### src/rtl/pressure_alarm_pkg.sv
// pressure_alarm_pkg
// Shared types and constants for the pressure alarm controller:
//   - alarmState_e : FSM state enum (NORMAL=0, SUSPECT=1, ALARM=2, RECOVER=3)
//   - CNT_W/CNT_MAX: run/clear counter width and saturation value
//   - DEF_*        : default parameter values of the controller
//   - satInc       : saturating increment for the 4-bit counters
package pressure_alarm_pkg;

  localparam int unsigned CNT_W             = 4;
  localparam int unsigned CNT_MAX           = 15;
  localparam int unsigned PRESSURE_W        = 6;
  localparam int unsigned STATE_W           = 2;
  localparam int unsigned DEF_CONFIRM_COUNT = 4;
  localparam int unsigned DEF_CLEAR_COUNT   = 8;
  localparam int unsigned DEF_EVT_W         = 8;

  typedef enum logic [STATE_W-1:0] {
    ST_NORMAL  = 2'd0,
    ST_SUSPECT = 2'd1,
    ST_ALARM   = 2'd2,
    ST_RECOVER = 2'd3
  } alarmState_e;

  // Increment that holds at CNT_MAX instead of wrapping.
  function automatic logic [CNT_W-1:0] satInc(input logic [CNT_W-1:0] value);
    return (value == CNT_W'(CNT_MAX)) ? value : value + CNT_W'(1);
  endfunction

endpackage

### src/rtl/pressure_run_counter.sv
// pressure_run_counter
// Saturating 4-bit consecutive-sample counter.
// Ports:
//   clk, rst_n  : clock, async active-low reset
//   inc         : count one more sample this cycle
//   clr         : restart the run at 0 (wins over inc)
//   reached_c   : combinational; this cycle's increment brings the count to THRESHOLD
module pressure_run_counter
  import pressure_alarm_pkg::*;
#(
  parameter int unsigned THRESHOLD = 1
) (
  input  logic clk,
  input  logic rst_n,
  input  logic inc,
  input  logic clr,
  output logic reached_c
);

  logic [CNT_W-1:0] count;

  // Run length register.
  always_ff @(posedge clk or negedge rst_n) begin
    if (!rst_n) begin
      count <= '0;
    end else if (clr) begin
      count <= '0;
    end else if (inc) begin
      count <= satInc(count);
    end
  end

  // Lets the owner act on the same edge the threshold is met.
  assign reached_c = inc && (satInc(count) >= CNT_W'(THRESHOLD));

endmodule

### src/rtl/pressure_alarm_controller.sv
// pressure_alarm_controller
// Debounces an upstream pressure abnormality flag into a latched alarm with
// operator acknowledge, episode counting and optional peak tracking.
// Optional feature: define PRESSURE_PEAK_TRACK_EN to track peak pressure;
// otherwise peak_pressure is tied to 0.
// Ports:
//   clk, rst_n          : clock, async active-low reset
//   sample_valid        : strobe qualifying pressure_abnormal/pressure_data
//   pressure_abnormal   : abnormality flag from the detector
//   pressure_data       : raw pressure sample
//   alarm_ack           : operator acknowledge level
//   alarm               : latched alarm (registered)
//   buzzer              : alarm and not yet acknowledged (registered)
//   alarm_state         : FSM state encoding (registered)
//   event_count         : saturating count of alarms raised (registered)
//   peak_pressure       : peak sample of the current/last abnormal episode
module pressure_alarm_controller
  import pressure_alarm_pkg::*;
#(
  parameter int unsigned CONFIRM_COUNT = DEF_CONFIRM_COUNT,
  parameter int unsigned CLEAR_COUNT   = DEF_CLEAR_COUNT,
  parameter int unsigned EVT_W         = DEF_EVT_W
) (
  input  logic                  clk,
  input  logic                  rst_n,
  input  logic                  sample_valid,
  input  logic                  pressure_abnormal,
  input  logic [PRESSURE_W-1:0] pressure_data,
  input  logic                  alarm_ack,
  output logic                  alarm,
  output logic                  buzzer,
  output logic [STATE_W-1:0]    alarm_state,
  output logic [EVT_W-1:0]      event_count,
  output logic [PRESSURE_W-1:0] peak_pressure
);

  alarmState_e      state;
  alarmState_e      stateNext;
  logic             alarmQ;
  logic             alarmNext;
  logic             ackQ;
  logic             ackNext;
  logic             buzzerQ;
  logic             buzzerNext;
  logic [EVT_W-1:0] evtQ;
  logic [EVT_W-1:0] evtNext;

  logic validAbn;
  logic validNorm;
  logic runInc;
  logic runClr;
  logic runHit;
  logic clrInc;
  logic clrClr;
  logic clrHit;

  assign validAbn  = sample_valid && pressure_abnormal;
  assign validNorm = sample_valid && !pressure_abnormal;

  // Abnormal run: only counts while not alarmed; in NORMAL it always sits at 0,
  // so the first abnormal sample yields a run of 1.
  assign runInc = validAbn && ((state == ST_NORMAL) || (state == ST_SUSPECT));
  assign runClr = ((state == ST_SUSPECT) && validNorm) || runHit;

  pressure_run_counter #(
    .THRESHOLD(CONFIRM_COUNT)
  ) uRunCounter (
    .clk      (clk),
    .rst_n    (rst_n),
    .inc      (runInc),
    .clr      (runClr),
    .reached_c(runHit)
  );

  // Normal run while alarmed; held at 0 outside ALARM so re-entry starts fresh.
  assign clrInc = (state == ST_ALARM) && validNorm;
  assign clrClr = (state != ST_ALARM) || validAbn;

  pressure_run_counter #(
    .THRESHOLD(CLEAR_COUNT)
  ) uClearCounter (
    .clk      (clk),
    .rst_n    (rst_n),
    .inc      (clrInc),
    .clr      (clrClr),
    .reached_c(clrHit)
  );

  // Next-state and next-output logic.
  always_comb begin
    stateNext = state;
    alarmNext = alarmQ;
    ackNext   = ackQ;
    evtNext   = evtQ;

    unique case (state)
      ST_NORMAL, ST_SUSPECT: begin
        if (runHit) begin
          stateNext = ST_ALARM;
          alarmNext = 1'b1;
          ackNext   = 1'b0;
          evtNext   = (evtQ == {EVT_W{1'b1}}) ? evtQ : evtQ + EVT_W'(1);
        end else if (validAbn) begin
          stateNext = ST_SUSPECT;
        end else if (validNorm) begin
          stateNext = ST_NORMAL;
        end
      end
      ST_ALARM: begin
        if (alarm_ack) begin
          ackNext = 1'b1;
        end
        if (clrHit) begin
          stateNext = ST_RECOVER;
        end
      end
      ST_RECOVER: begin
        if (alarm_ack) begin
          ackNext = 1'b1;
        end
        // A relapse takes priority over releasing the alarm.
        if (validAbn) begin
          stateNext = ST_ALARM;
        end else if (ackQ || alarm_ack) begin
          stateNext = ST_NORMAL;
          alarmNext = 1'b0;
          ackNext   = 1'b0;
        end
      end
      default: begin
        stateNext = ST_NORMAL;
      end
    endcase

    buzzerNext = alarmNext && !ackNext;
  end

  // State and registered outputs.
  always_ff @(posedge clk or negedge rst_n) begin
    if (!rst_n) begin
      state   <= ST_NORMAL;
      alarmQ  <= 1'b0;
      ackQ    <= 1'b0;
      buzzerQ <= 1'b0;
      evtQ    <= '0;
    end else begin
      state   <= stateNext;
      alarmQ  <= alarmNext;
      ackQ    <= ackNext;
      buzzerQ <= buzzerNext;
      evtQ    <= evtNext;
    end
  end

`ifdef PRESSURE_PEAK_TRACK_EN
  logic [PRESSURE_W-1:0] peakQ;

  // Peak of the episode; the first abnormal sample out of NORMAL restarts it.
  always_ff @(posedge clk or negedge rst_n) begin
    if (!rst_n) begin
      peakQ <= '0;
    end else if (validAbn) begin
      if (state == ST_NORMAL) begin
        peakQ <= pressure_data;
      end else if (pressure_data > peakQ) begin
        peakQ <= pressure_data;
      end
    end
  end

  assign peak_pressure = peakQ;
`else
  logic unusedPressure;

  assign unusedPressure = ^pressure_data;
  assign peak_pressure  = '0;
`endif

  assign alarm       = alarmQ;
  assign buzzer      = buzzerQ;
  assign alarm_state = state;
  assign event_count = evtQ;

endmodule

### config.mk
export PLATFORM = ihp-sg13g2
export DESIGN_NAME = pressure_alarm_controller
export DESIGN_NICKNAME = d
export VERILOG_FILES = /design/src/rtl/pressure_alarm_pkg.sv /design/src/rtl/pressure_run_counter.sv /design/src/rtl/pressure_alarm_controller.sv
export SDC_FILE = /design/constraint.sdc
export NUM_CORES = 1
export LEC_CHECK = 0
export BUFFER_PORTS_ARGS = -buffer_cell sg13g2_buf_2
export CORE_AREA = 22 22 85 88
export CTS_CLUSTER_DIAMETER = 120
export CTS_CLUSTER_SIZE = 4
export DETAILED_ROUTE_END_ITERATION = 16
export DIE_AREA = 0 0 107 110
export GPL_TIMING_DRIVEN = 1
export PLACE_DENSITY_LB_ADDON = 0.25
export SLEW_MARGIN = 20
export SYNTH_ARGS = -nofsm -noshare
export SYNTH_HDL_FRONTEND = slang
export SYNTH_SLANG_ARGS = --single-unit
### constraint.sdc
create_clock -name clk -period 1.4 [get_ports clk]
set_clock_uncertainty 0.1 [all_clocks]
set_input_delay 0.14 -clock clk [delete_from_list [all_inputs] [get_ports clk]]
set_output_delay 0.14 -clock clk [all_outputs]
set_load 0.02 [all_outputs]
==> reports/metrics.cfg, run 1 <==
[routing]
drc=0
num_vias=864
wl_metal4_um=57
wl_metal2_mm=1.65
route.metal3.wl_mm=1.51
dr.pass1.iters=4
drt_wl_total_mm=3.22
wire_per_inst_um=22.7
detail-route-antenna-nets=0
vias_per_cell=6.08
drt_iter0_drc=65

[sta]
fanout_violations=0
slew_headroom_pct=91.2
hold_viol=0
setup_violations=0
period_share_pct=81.3
hold_ws_ns=0.0673
min_period_ns=1.14
fin_setup_tns_ns=0
finalMaxSlewViolations=0
tightest_slew_ns=0.221
rsz0062_at_grt=no
fmax_mhz=879

[synth]
synth_cell_type_count=24
yosys_register_bits=21
synth_cells=117
ys_warn_count=1
ys_seq_area_share_pct=52.8
syn_avg_cell_area_um2=16.6
synth_area_um2=1950

[critical_path]
end_kind=flop
critPathMaxStageDelay_ns=0.23
worstSetupStartpointType=flop
critPathKind=reg2reg
crit_arrival_ns=1.13
crit_family=simple AND/OR/NAND/NOR gates
crit_required_ns=1.39
cp_max_fo=8
slowest_stage=dfrbpq_1
critPathBufInv=1
worstPathCellList=nand3b_1 > a21oi_2 > buf_2 > nand3_1 > xnor2_1

[pwr]
clockPowerShare_pct=13.8
sequentialPowerShare_pct=68.2
cellPowerDensity_nw_per_um2=709
power.leakage_nw=123
switching_share_pct=23.6
pwr-share-comb_pct=18.0
p_switching_uw=357
irDropWorstVdd_mv=3.21
internal_power_mw=1.15

[placed_design]
numPlacedInstances=134
place_area_um2=2070
gp_congestion=0.508
portBuffers=16
hpwl_mm=2.48

[clock_network]
ctsResizeCount=0
h-tree-depth=2
cts_num_sinks=21
clkTransAtPathRegs_ns=0.06
cts-root-buf=buf_2
numCtsBuffers=5
postCtsHoldBufs=0
clock_latency_ns=0.20
cts_tree=built
cts_setup_buffers=0
cts_buffer_depth=2

[cells_and_area]
final_common_cell=buf_2
layout.core_utilization_pct=52.7
n_antenna_cell=0
syn2layout_area_growth_pct=9.41
mostFrequentLayoutCells=buf_2, dfrbpq_1, inv_1
stdcell_count=142
drive_above_1_share_pct=16.2
design_area_um2=2130
nets=152

[die]
dieArea_um2=11800
rows=17
die_w_um=107
taps=0
design.portCount=29
coreArea_um2=4040
die_h_um=110
start_util_pct=48.2

[status]
status=finished clean

[worst_hold_path]
hold_path.class=in2async

[global_routing]
grt_max_degree=9
overflow=0
grt_usage_pct=4.12
grt_pass1_vias=868
grt_pass1_wl_mm=5.20
antenna_found_initial=0

[job]
cap_viol_max_count=0

==> worst paths after layout <==
path | start | endpoint | slack, ns | cells after the start
setup / recovery | alarm_state[1] | event_count[5] | 0.26 | 5
hold / removal | rst_n | event_count[7] | 0.07 | 1
setup reg to reg | alarm_state[1] | event_count[5] | 0.26 | 5
hold reg to reg | uRunCounter.count[3] | uRunCounter.count[3] | 0.20 | 1
max in group asynchronous | rst_n | alarm | 0.84 | 2
min in group clk | alarm_ack | alarm_state[0] | 0.09 | 4
==> metal layers <==
metal	share of wire (%)	GRT usage (%)	vias to the layer above
Metal5	0	0	-
Metal4	1.8	0	0
Metal3	47	6.91	11
Metal2	51	9.84	394
Metal1	-	-	459
==> worst register-to-register path, delay by kind of cell (launching register included) <==
family	cells	stage delay [ns]
xor gates and xnor gates	1	0.11
AOI/OAI and AO/OA	1	0.17
and+or+nand+nor	2	0.27
buffers and inverters	1	0.16
DFF	1	0.23
==> synthesized netlist by cell type <==
| cell | count | share of area, % |
|---|---|---|
| mux2_1 | 2 | 1.9 |
| nor2_1 | 7 | 2.6 |
| xnor2_1 | 2 | 1.5 |
| and2_1 | 5 | 2.3 |
| a21oi_2 | 1 | 0.75 |
| buf_8 | 2 | 2.4 |
| buf_1 | 7 | 2.6 |
| a21o_1 | 6 | 3.9 |
| nor4_1 | 1 | 0.56 |
| o21ai_1 | 7 | 3.3 |
| or2_1 | 3 | 1.4 |
| nand2b_1 | 2 | 0.93 |
| nand2_1 | 8 | 3.0 |
| nor3_1 | 4 | 1.9 |
| a21oi_1 | 6 | 2.8 |
| nand3_1 | 8 | 3.7 |
| nand4_1 | 6 | 3.4 |
| a221oi_1 | 2 | 1.5 |
| a22oi_1 | 3 | 1.7 |
| inv_1 | 8 | 2.2 |
| nand3b_1 | 1 | 0.65 |
| dfrbpq_1 | 21 | 53 |
| tielo | 1 | 0.37 |
| nor2b_1 | 4 | 1.9 |
==> cells by family (layout without fill, tap and decap cells) <==
logic type	count (synthesis)	in the layout	share of synthesized area, %
simple gates	49	49	22.3
buf+inv	17	37	7.27
flops	21	21	52.8
xor+xnor	2	2	1.49
other cells	1	6	0.373
compound gates	25	25	13.9
mux	2	2	1.86
==> power groups by stage <==
stage / registers, mW / clock network [mW] / logic (mW)
floorplan: 1.07 / 0 / 0.160
global placement: 1.04 / 0 / 0.270
detailed placement: 1.04 / 0 / 0.274
CTS: 1.03 / 0.218 / 0.277
global route: 1.04 / 0.239 / 0.302
finish: 1.03 / 0.208 / 0.272
==> sequential cells by signal (all words and copies together) (netlist names) <==
register and count:
ackQ 1, alarm 1, alarm_state 2, buzzer 1
event_count 8, uClearCounter.count 4, uRunCounter.count 4
==> metrics by stage <==
stage | setup slack, ns | total power, mW
2_1_floorplan | 0.298 | 1.23
3_3_place_gp | 0.268 | 1.31
3_5_place_dp | 0.256 | 1.32
4_1_cts | 0.256 | 1.52
5_1_grt | 0.140 | 1.58
6_report | 0.262 | 1.51
==> final cells by class <==
| class | count | area (um^2) |
|---|---|---|
| fill | 249 | 1910 |
| multi-input combinational | 78 | 769 |
| clock inverter | 3 | 16.3 |
| sequential | 21 | 1030 |
| inverter | 8 | 43.5 |
| clock buffer | 5 | 45.4 |
| timing repair buffer | 21 | 183 |
| tie | 6 | 43.5 |
Note: power is estimated with default switching activity, not from simulation.
==> run 2, diff against run 1 <==
==> constraint.sdc (replaced) <==
create_clock -name clk -period 1.1 [get_ports clk]
set_clock_uncertainty 0.1 [all_clocks]
set_input_delay 0.11 -clock clk [delete_from_list [all_inputs] [get_ports clk]]
set_output_delay 0.11 -clock clk [all_outputs]
set_load 0.02 [all_outputs]
==> reports/metrics.cfg, run 2 (synthesized netlist as in run 1, its figures left out) <==
[sta]
period_share_pct=93.6  ; was 81.3%
fmax_mhz=971  ; was 879 MHz
rsz0062_at_grt=no  ; unchanged
tightest_slew_ns=0.218  ; was 0.221 ns
min_period_ns=1.03  ; was 1.14 ns
fanout_violations=0  ; unchanged
setup_violations=0  ; unchanged
slew_headroom_pct=91.3  ; was 91.2%
hold_viol=0  ; unchanged
fin_setup_tns_ns=0  ; unchanged
finalMaxSlewViolations=0  ; unchanged

[global_routing]
overflow=0  ; unchanged
antenna_found_initial=0  ; unchanged
grt_pass1_wl_mm=5.39  ; was 5.20 mm
grt_max_degree=9  ; unchanged
grt_pass1_vias=884  ; was 868
grt_usage_pct=4.28  ; was 4.12%

[cells_and_area]
register_area_um2=1030  ; about the same
mostFrequentLayoutCells=buf_2, dfrbpq_1, buf_1  ; was buf_2, dfrbpq_1, inv_1
stdcell_count=153  ; was 142
multi_input_area_um2=769  ; unchanged
final_common_cell=buf_2  ; unchanged
largest_register_ffs=8  ; unchanged
syn2layout_area_growth_pct=15.0  ; was 9.41%
nFillCells=228  ; was 249
drive_above_1_share_pct=17.0  ; was 16.2%
n_antenna_cell=0  ; unchanged
nets=163  ; was 152

[critical_path]
slowest_stage=dfrbpq_2  ; was dfrbpq_1
cp_max_fo=8  ; unchanged
critPathMaxStageDelay_ns=0.22  ; was 0.23 ns
crit_family=simple AND/OR/NAND/NOR gates  ; unchanged
critPathKind=reg2reg  ; unchanged
rr_startpoint=alarm_state[1]  ; unchanged
critPathBufInv=1  ; unchanged
end_kind=flop  ; unchanged
cp-startpoint=alarm_state[1]  ; unchanged
crit_arrival_ns=1.01  ; was 1.13 ns
worstSetupStartpointType=flop  ; unchanged
worstPathCellList=nand3b_1 > a21oi_2 > buf_8 > nand3_1 > mux2_1  ; was nand3b_1 > a21oi_2 > buf_2 > nand3_1 > xnor2_1
crit_required_ns=1.08  ; was 1.39 ns

[pwr]
irDropWorstVdd_mv=9.05  ; was 3.21 mV
cellPowerDensity_nw_per_um2=873  ; was 709 nW/um^2
power_mw=1.96  ; was 1.51 mW
power.leakage_nw=123  ; about the same

[routing]
num_vias=887  ; was 864
wl_metal2_mm=1.78  ; was 1.65 mm
dr.pass1.iters=4  ; unchanged
wl_metal4_um=54  ; was 57 um
detail-route-antenna-nets=0  ; unchanged
drt_iter0_drc=50  ; was 65
drc=0  ; unchanged
route.metal3.wl_mm=1.45  ; was 1.51 mm
wire_per_inst_um=21.5  ; was 22.7 um
vias_per_cell=5.80  ; was 6.08
maxUsedRoutingLayer=Metal4  ; unchanged
drt_wl_total_mm=3.29  ; was 3.22 mm

[die]
dieArea_um2=11800  ; unchanged
die_h_um=110  ; unchanged
rows=17  ; unchanged
coreArea_um2=4040  ; unchanged
start_util_pct=48.2  ; unchanged
design.portCount=29  ; unchanged
taps=0  ; unchanged
die_w_um=107  ; unchanged

[clock_network]
cts-root-buf=buf_2  ; unchanged
cts_buffer_depth=2  ; unchanged
clock_latency_ns=0.19  ; was 0.20 ns
h-tree-depth=2  ; unchanged
cts_tree=built  ; unchanged
numCtsBuffers=5  ; unchanged
clkTransAtPathRegs_ns=0.06  ; about the same
cts_num_sinks=21  ; unchanged

[placed_design]
portBuffers=16  ; unchanged
gp_congestion=0.491  ; was 0.508
numPlacedInstances=142  ; was 134
hpwl_mm=2.59  ; was 2.48 mm

[status]
status=finished clean  ; unchanged

[worst_hold_path]
hold_path.class=in2reg  ; was in2async
hold_start=alarm_ack

[job]
cap_viol_max_count=0  ; unchanged

run 2: cell count changes in the layout (fill, tap and decap cells not counted), sizes merged:
cell	before	now
buf	26	36
dlygate4sd3	0	1
run 2: power breakdown:
group          switching (mW)  internal (mW)  total, mW
Clock                   0.169         0.0991      0.269
Combinational           0.228          0.171      0.399
Sequential             0.0701           1.22       1.29
Total                   0.468           1.49       1.96
run 2: area by class of cell:
class	instances	area share, %
inverters	8	1.94
multi-input cells	78	34.4
repair buffers	32	13.0
clock buffers	5	2.03
tie cells	6	1.94
clock inverters	3	0.729
flip-flops and latches	21	46.0
run 2: final timing paths:
kind,endpoint,depth (start not counted),slack (ns)
worst max-delay path,event_count[2],5,0.07
worst min-delay path,alarm_state[1],3,0.07
worst max register to register,event_count[2],5,0.07
worst min register to register,uRunCounter.count[2],1,0.20
max in group asynchronous,alarm_state[0],3,0.27
min in group asynchronous,event_count[1],2,0.37
run 2: repair_timing:
action	4_1_cts	5_1_grt
hold buffers	0	1
setup endpoints to repair	0	2
setup buffers	0	2
endpoints found under the hold margin	0	2
resized for setup	0	1
run 2: tightest hold or removal path: cells and delay by family:
family / cells / cell delay [ns]
buffers and inverters: 1 / 0.06
AND/OR/NAND/NOR: 1 / 0.09
AO/OA/AOI/OAI: 1 / 0.07
run 2: per-layer routing:
metal	vias to the layer above	global-route usage (%)
Metal5	-	0
Metal2	390	10.9
Metal3	16	6.62
Metal4	0	0
Metal1	481	-
run 2: stage by stage:
stage               worst slack (ns)  hold WS [ns]  cell area (um^2)  util (%)
floorplan                     0.0326         0.107              1980         -
global placement              0.0813         0.178              2140      53.1
detailed placement            0.0585         0.184              2140      53.1
CTS                           0.0436       0.00602              2210      54.6
global route                 0.00271        0.0589              2240      55.4
finish                        0.0702        0.0698              2240      55.4
==> run 3, diff against run 2 <==
==> constraint.sdc (replaced) <==
create_clock -name clk -period 1.1 [get_ports clk]
set_clock_uncertainty 0.1 [all_clocks]
set_input_delay 0.22 -clock clk [delete_from_list [all_inputs] [get_ports clk]]
set_output_delay 0.22 -clock clk [all_outputs]
set_load 0.02 [all_outputs]
==> reports/metrics.cfg, run 3 (synthesized netlist as in run 1, its figures left out) <==
[die]
start_util_pct=48.2  ; unchanged
rows=17  ; unchanged
die_h_um=110  ; unchanged
die_w_um=107  ; unchanged
dieArea_um2=11800  ; unchanged
taps=0  ; unchanged
design.portCount=29  ; unchanged
coreArea_um2=4040  ; unchanged

[critical_path]
slowest_stage=dfrbpq_2  ; unchanged
end_kind=output port  ; was flop
critPathKind=reg2out  ; was reg2reg
critPathBufInv=3  ; was 1
worstSetupStartpointType=flop  ; unchanged
cp_max_fo=5  ; was 8
critPathMaxStageDelay_ns=0.20  ; was 0.22 ns
worstPathCellList=buf_1 > buf_8 > buf_2  ; was nand3b_1 > a21oi_2 > buf_8 > nand3_1 > mux2_1
crit_arrival_ns=0.73  ; was 1.01 ns
crit_family=buffers and inverters  ; was simple AND/OR/NAND/NOR gates
crit_required_ns=0.78  ; was 1.08 ns

[global_routing]
grt_pass1_vias=911  ; was 884
grt_usage_pct=4.20  ; was 4.28%
overflow=0  ; unchanged
grt_max_degree=9  ; unchanged
grt_pass1_wl_mm=5.34  ; was 5.39 mm
antenna_found_initial=0  ; unchanged

[sta]
slew_headroom_pct=92.2  ; was 91.3%
min_period_ns=1.05  ; was 1.03 ns
fanout_violations=0  ; unchanged
hold_viol=0  ; unchanged
setup_violations=0  ; unchanged
finalMaxSlewViolations=0  ; unchanged
period_share_pct=95.3  ; was 93.6%
rsz0062_at_grt=no  ; unchanged
fin_setup_tns_ns=0  ; unchanged
fmax_mhz=954  ; was 971 MHz
tightest_slew_ns=0.195  ; was 0.218 ns

[routing]
drt_iter0_drc=38  ; was 50
detail-route-antenna-nets=0  ; unchanged
drc=0  ; unchanged
drt_wl_total_mm=3.38  ; was 3.29 mm
dr.pass1.iters=4  ; unchanged
wire_per_inst_um=21.7  ; was 21.5 um
num_vias=893  ; was 887
vias_per_cell=5.72  ; was 5.80

[clock_network]
clkTransAtPathRegs_ns=0.06  ; about the same
postCtsHoldBufs=0  ; unchanged
cts_tree=built  ; unchanged
cts_num_sinks=21  ; unchanged
cts-root-buf=buf_2  ; unchanged
numCtsBuffers=5  ; unchanged
clock_latency_ns=0.20  ; was 0.19 ns
cts_buffer_depth=2  ; unchanged
h-tree-depth=2  ; unchanged

[cells_and_area]
final_common_cell=buf_2  ; unchanged
register_area_um2=1030  ; unchanged
nFillCells=233  ; was 228
stdcell_count=156  ; was 153
drive_above_1_share_pct=17.9  ; was 17.0%
syn2layout_area_growth_pct=16.8  ; was 15.0%
nets=166  ; was 163
largest_register_ffs=8  ; unchanged
multi_input_area_um2=777  ; was 769 um^2
mostFrequentLayoutCells=buf_2, dfrbpq_1, buf_1  ; unchanged
n_antenna_cell=0  ; unchanged

[status]
status=finished clean  ; unchanged

[placed_design]
portBuffers=16  ; unchanged
gp_congestion=0.491  ; unchanged
hpwl_mm=2.65  ; was 2.59 mm
numPlacedInstances=146  ; was 142

[pwr]
cellPowerDensity_nw_per_um2=871  ; was 873 nW/um^2
irDropWorstVdd_mv=4.06  ; was 9.05 mV
power.leakage_nw=120  ; was 123 nW

[job]
cap_viol_max_count=0  ; unchanged

[worst_hold_path]
hold_path.class=in2async  ; was in2reg

[run 3: final timing paths]
check	from	endpoint	slack [ns]	depth (start not counted)
worst max-delay path	alarm_state[1]	alarm_state[1]	0.05	3
worst min register to register	uRunCounter.count[2]	uRunCounter.count[2]	0.20	1
worst min-delay path	rst_n	event_count[1]	0.12	1
worst max register to register	alarm_state[1]	event_count[2]	0.10	5
min in group clk	alarm_ack	alarm_state[0]	0.15	4
max in group asynchronous	rst_n	uClearCounter.count[2]	0.53	2
[run 3: final cells by class]
class	count	share of cell area, %
Clock buffer	5	2.00
Clock inverter	3	0.718
Inverter	8	1.92
Multi-Input combinational cell	78	34.2
Sequential cell	21	45.3
Tie cell	6	1.92
Timing Repair Buffer	35	14.0
[run 3: stage by stage]
step / hold WS, ns / util [%] / setup WS (ns) / instance area, um^2 / power, mW
6_report: 0.116 / 56.3 / 0.0522 / 2270 / 1.98
5_1_grt: 0.0960 / 56.3 / 0.0100 / 2270 / 2.07
4_1_cts: 0.114 / 55.3 / 0.0323 / 2240 / 1.97
3_5_place_dp: 0.180 / 53.7 / 0.0210 / 2170 / 1.71
3_3_place_gp: 0.178 / 53.7 / 0.0143 / 2170 / 1.70
2_1_floorplan: 0.166 / - / 0.0326 / 1980 / 1.57
[run 3: per-layer routing]
layer	share of wire, %	routed length (um)	track usage [%]
Metal4	0.56	19	0
Metal3	45	1520	6.75
Metal2	55	1850	10.4
Metal5	0	0	0
[run 3: power breakdown]
| part | total (mW) | internal (mW) | switching [mW] |
|---|---|---|---|
| clock | 0.263 | 0.0989 | 0.164 |
| combinational | 0.430 | 0.190 | 0.239 |
| sequential | 1.29 | 1.22 | 0.0694 |
[run 3: timing repair]
action,4_1_cts,5_1_grt
gates resized for setup,1,3
setup buffers,0,2
pin swaps,0,1
endpoints found under the setup margin,1,3
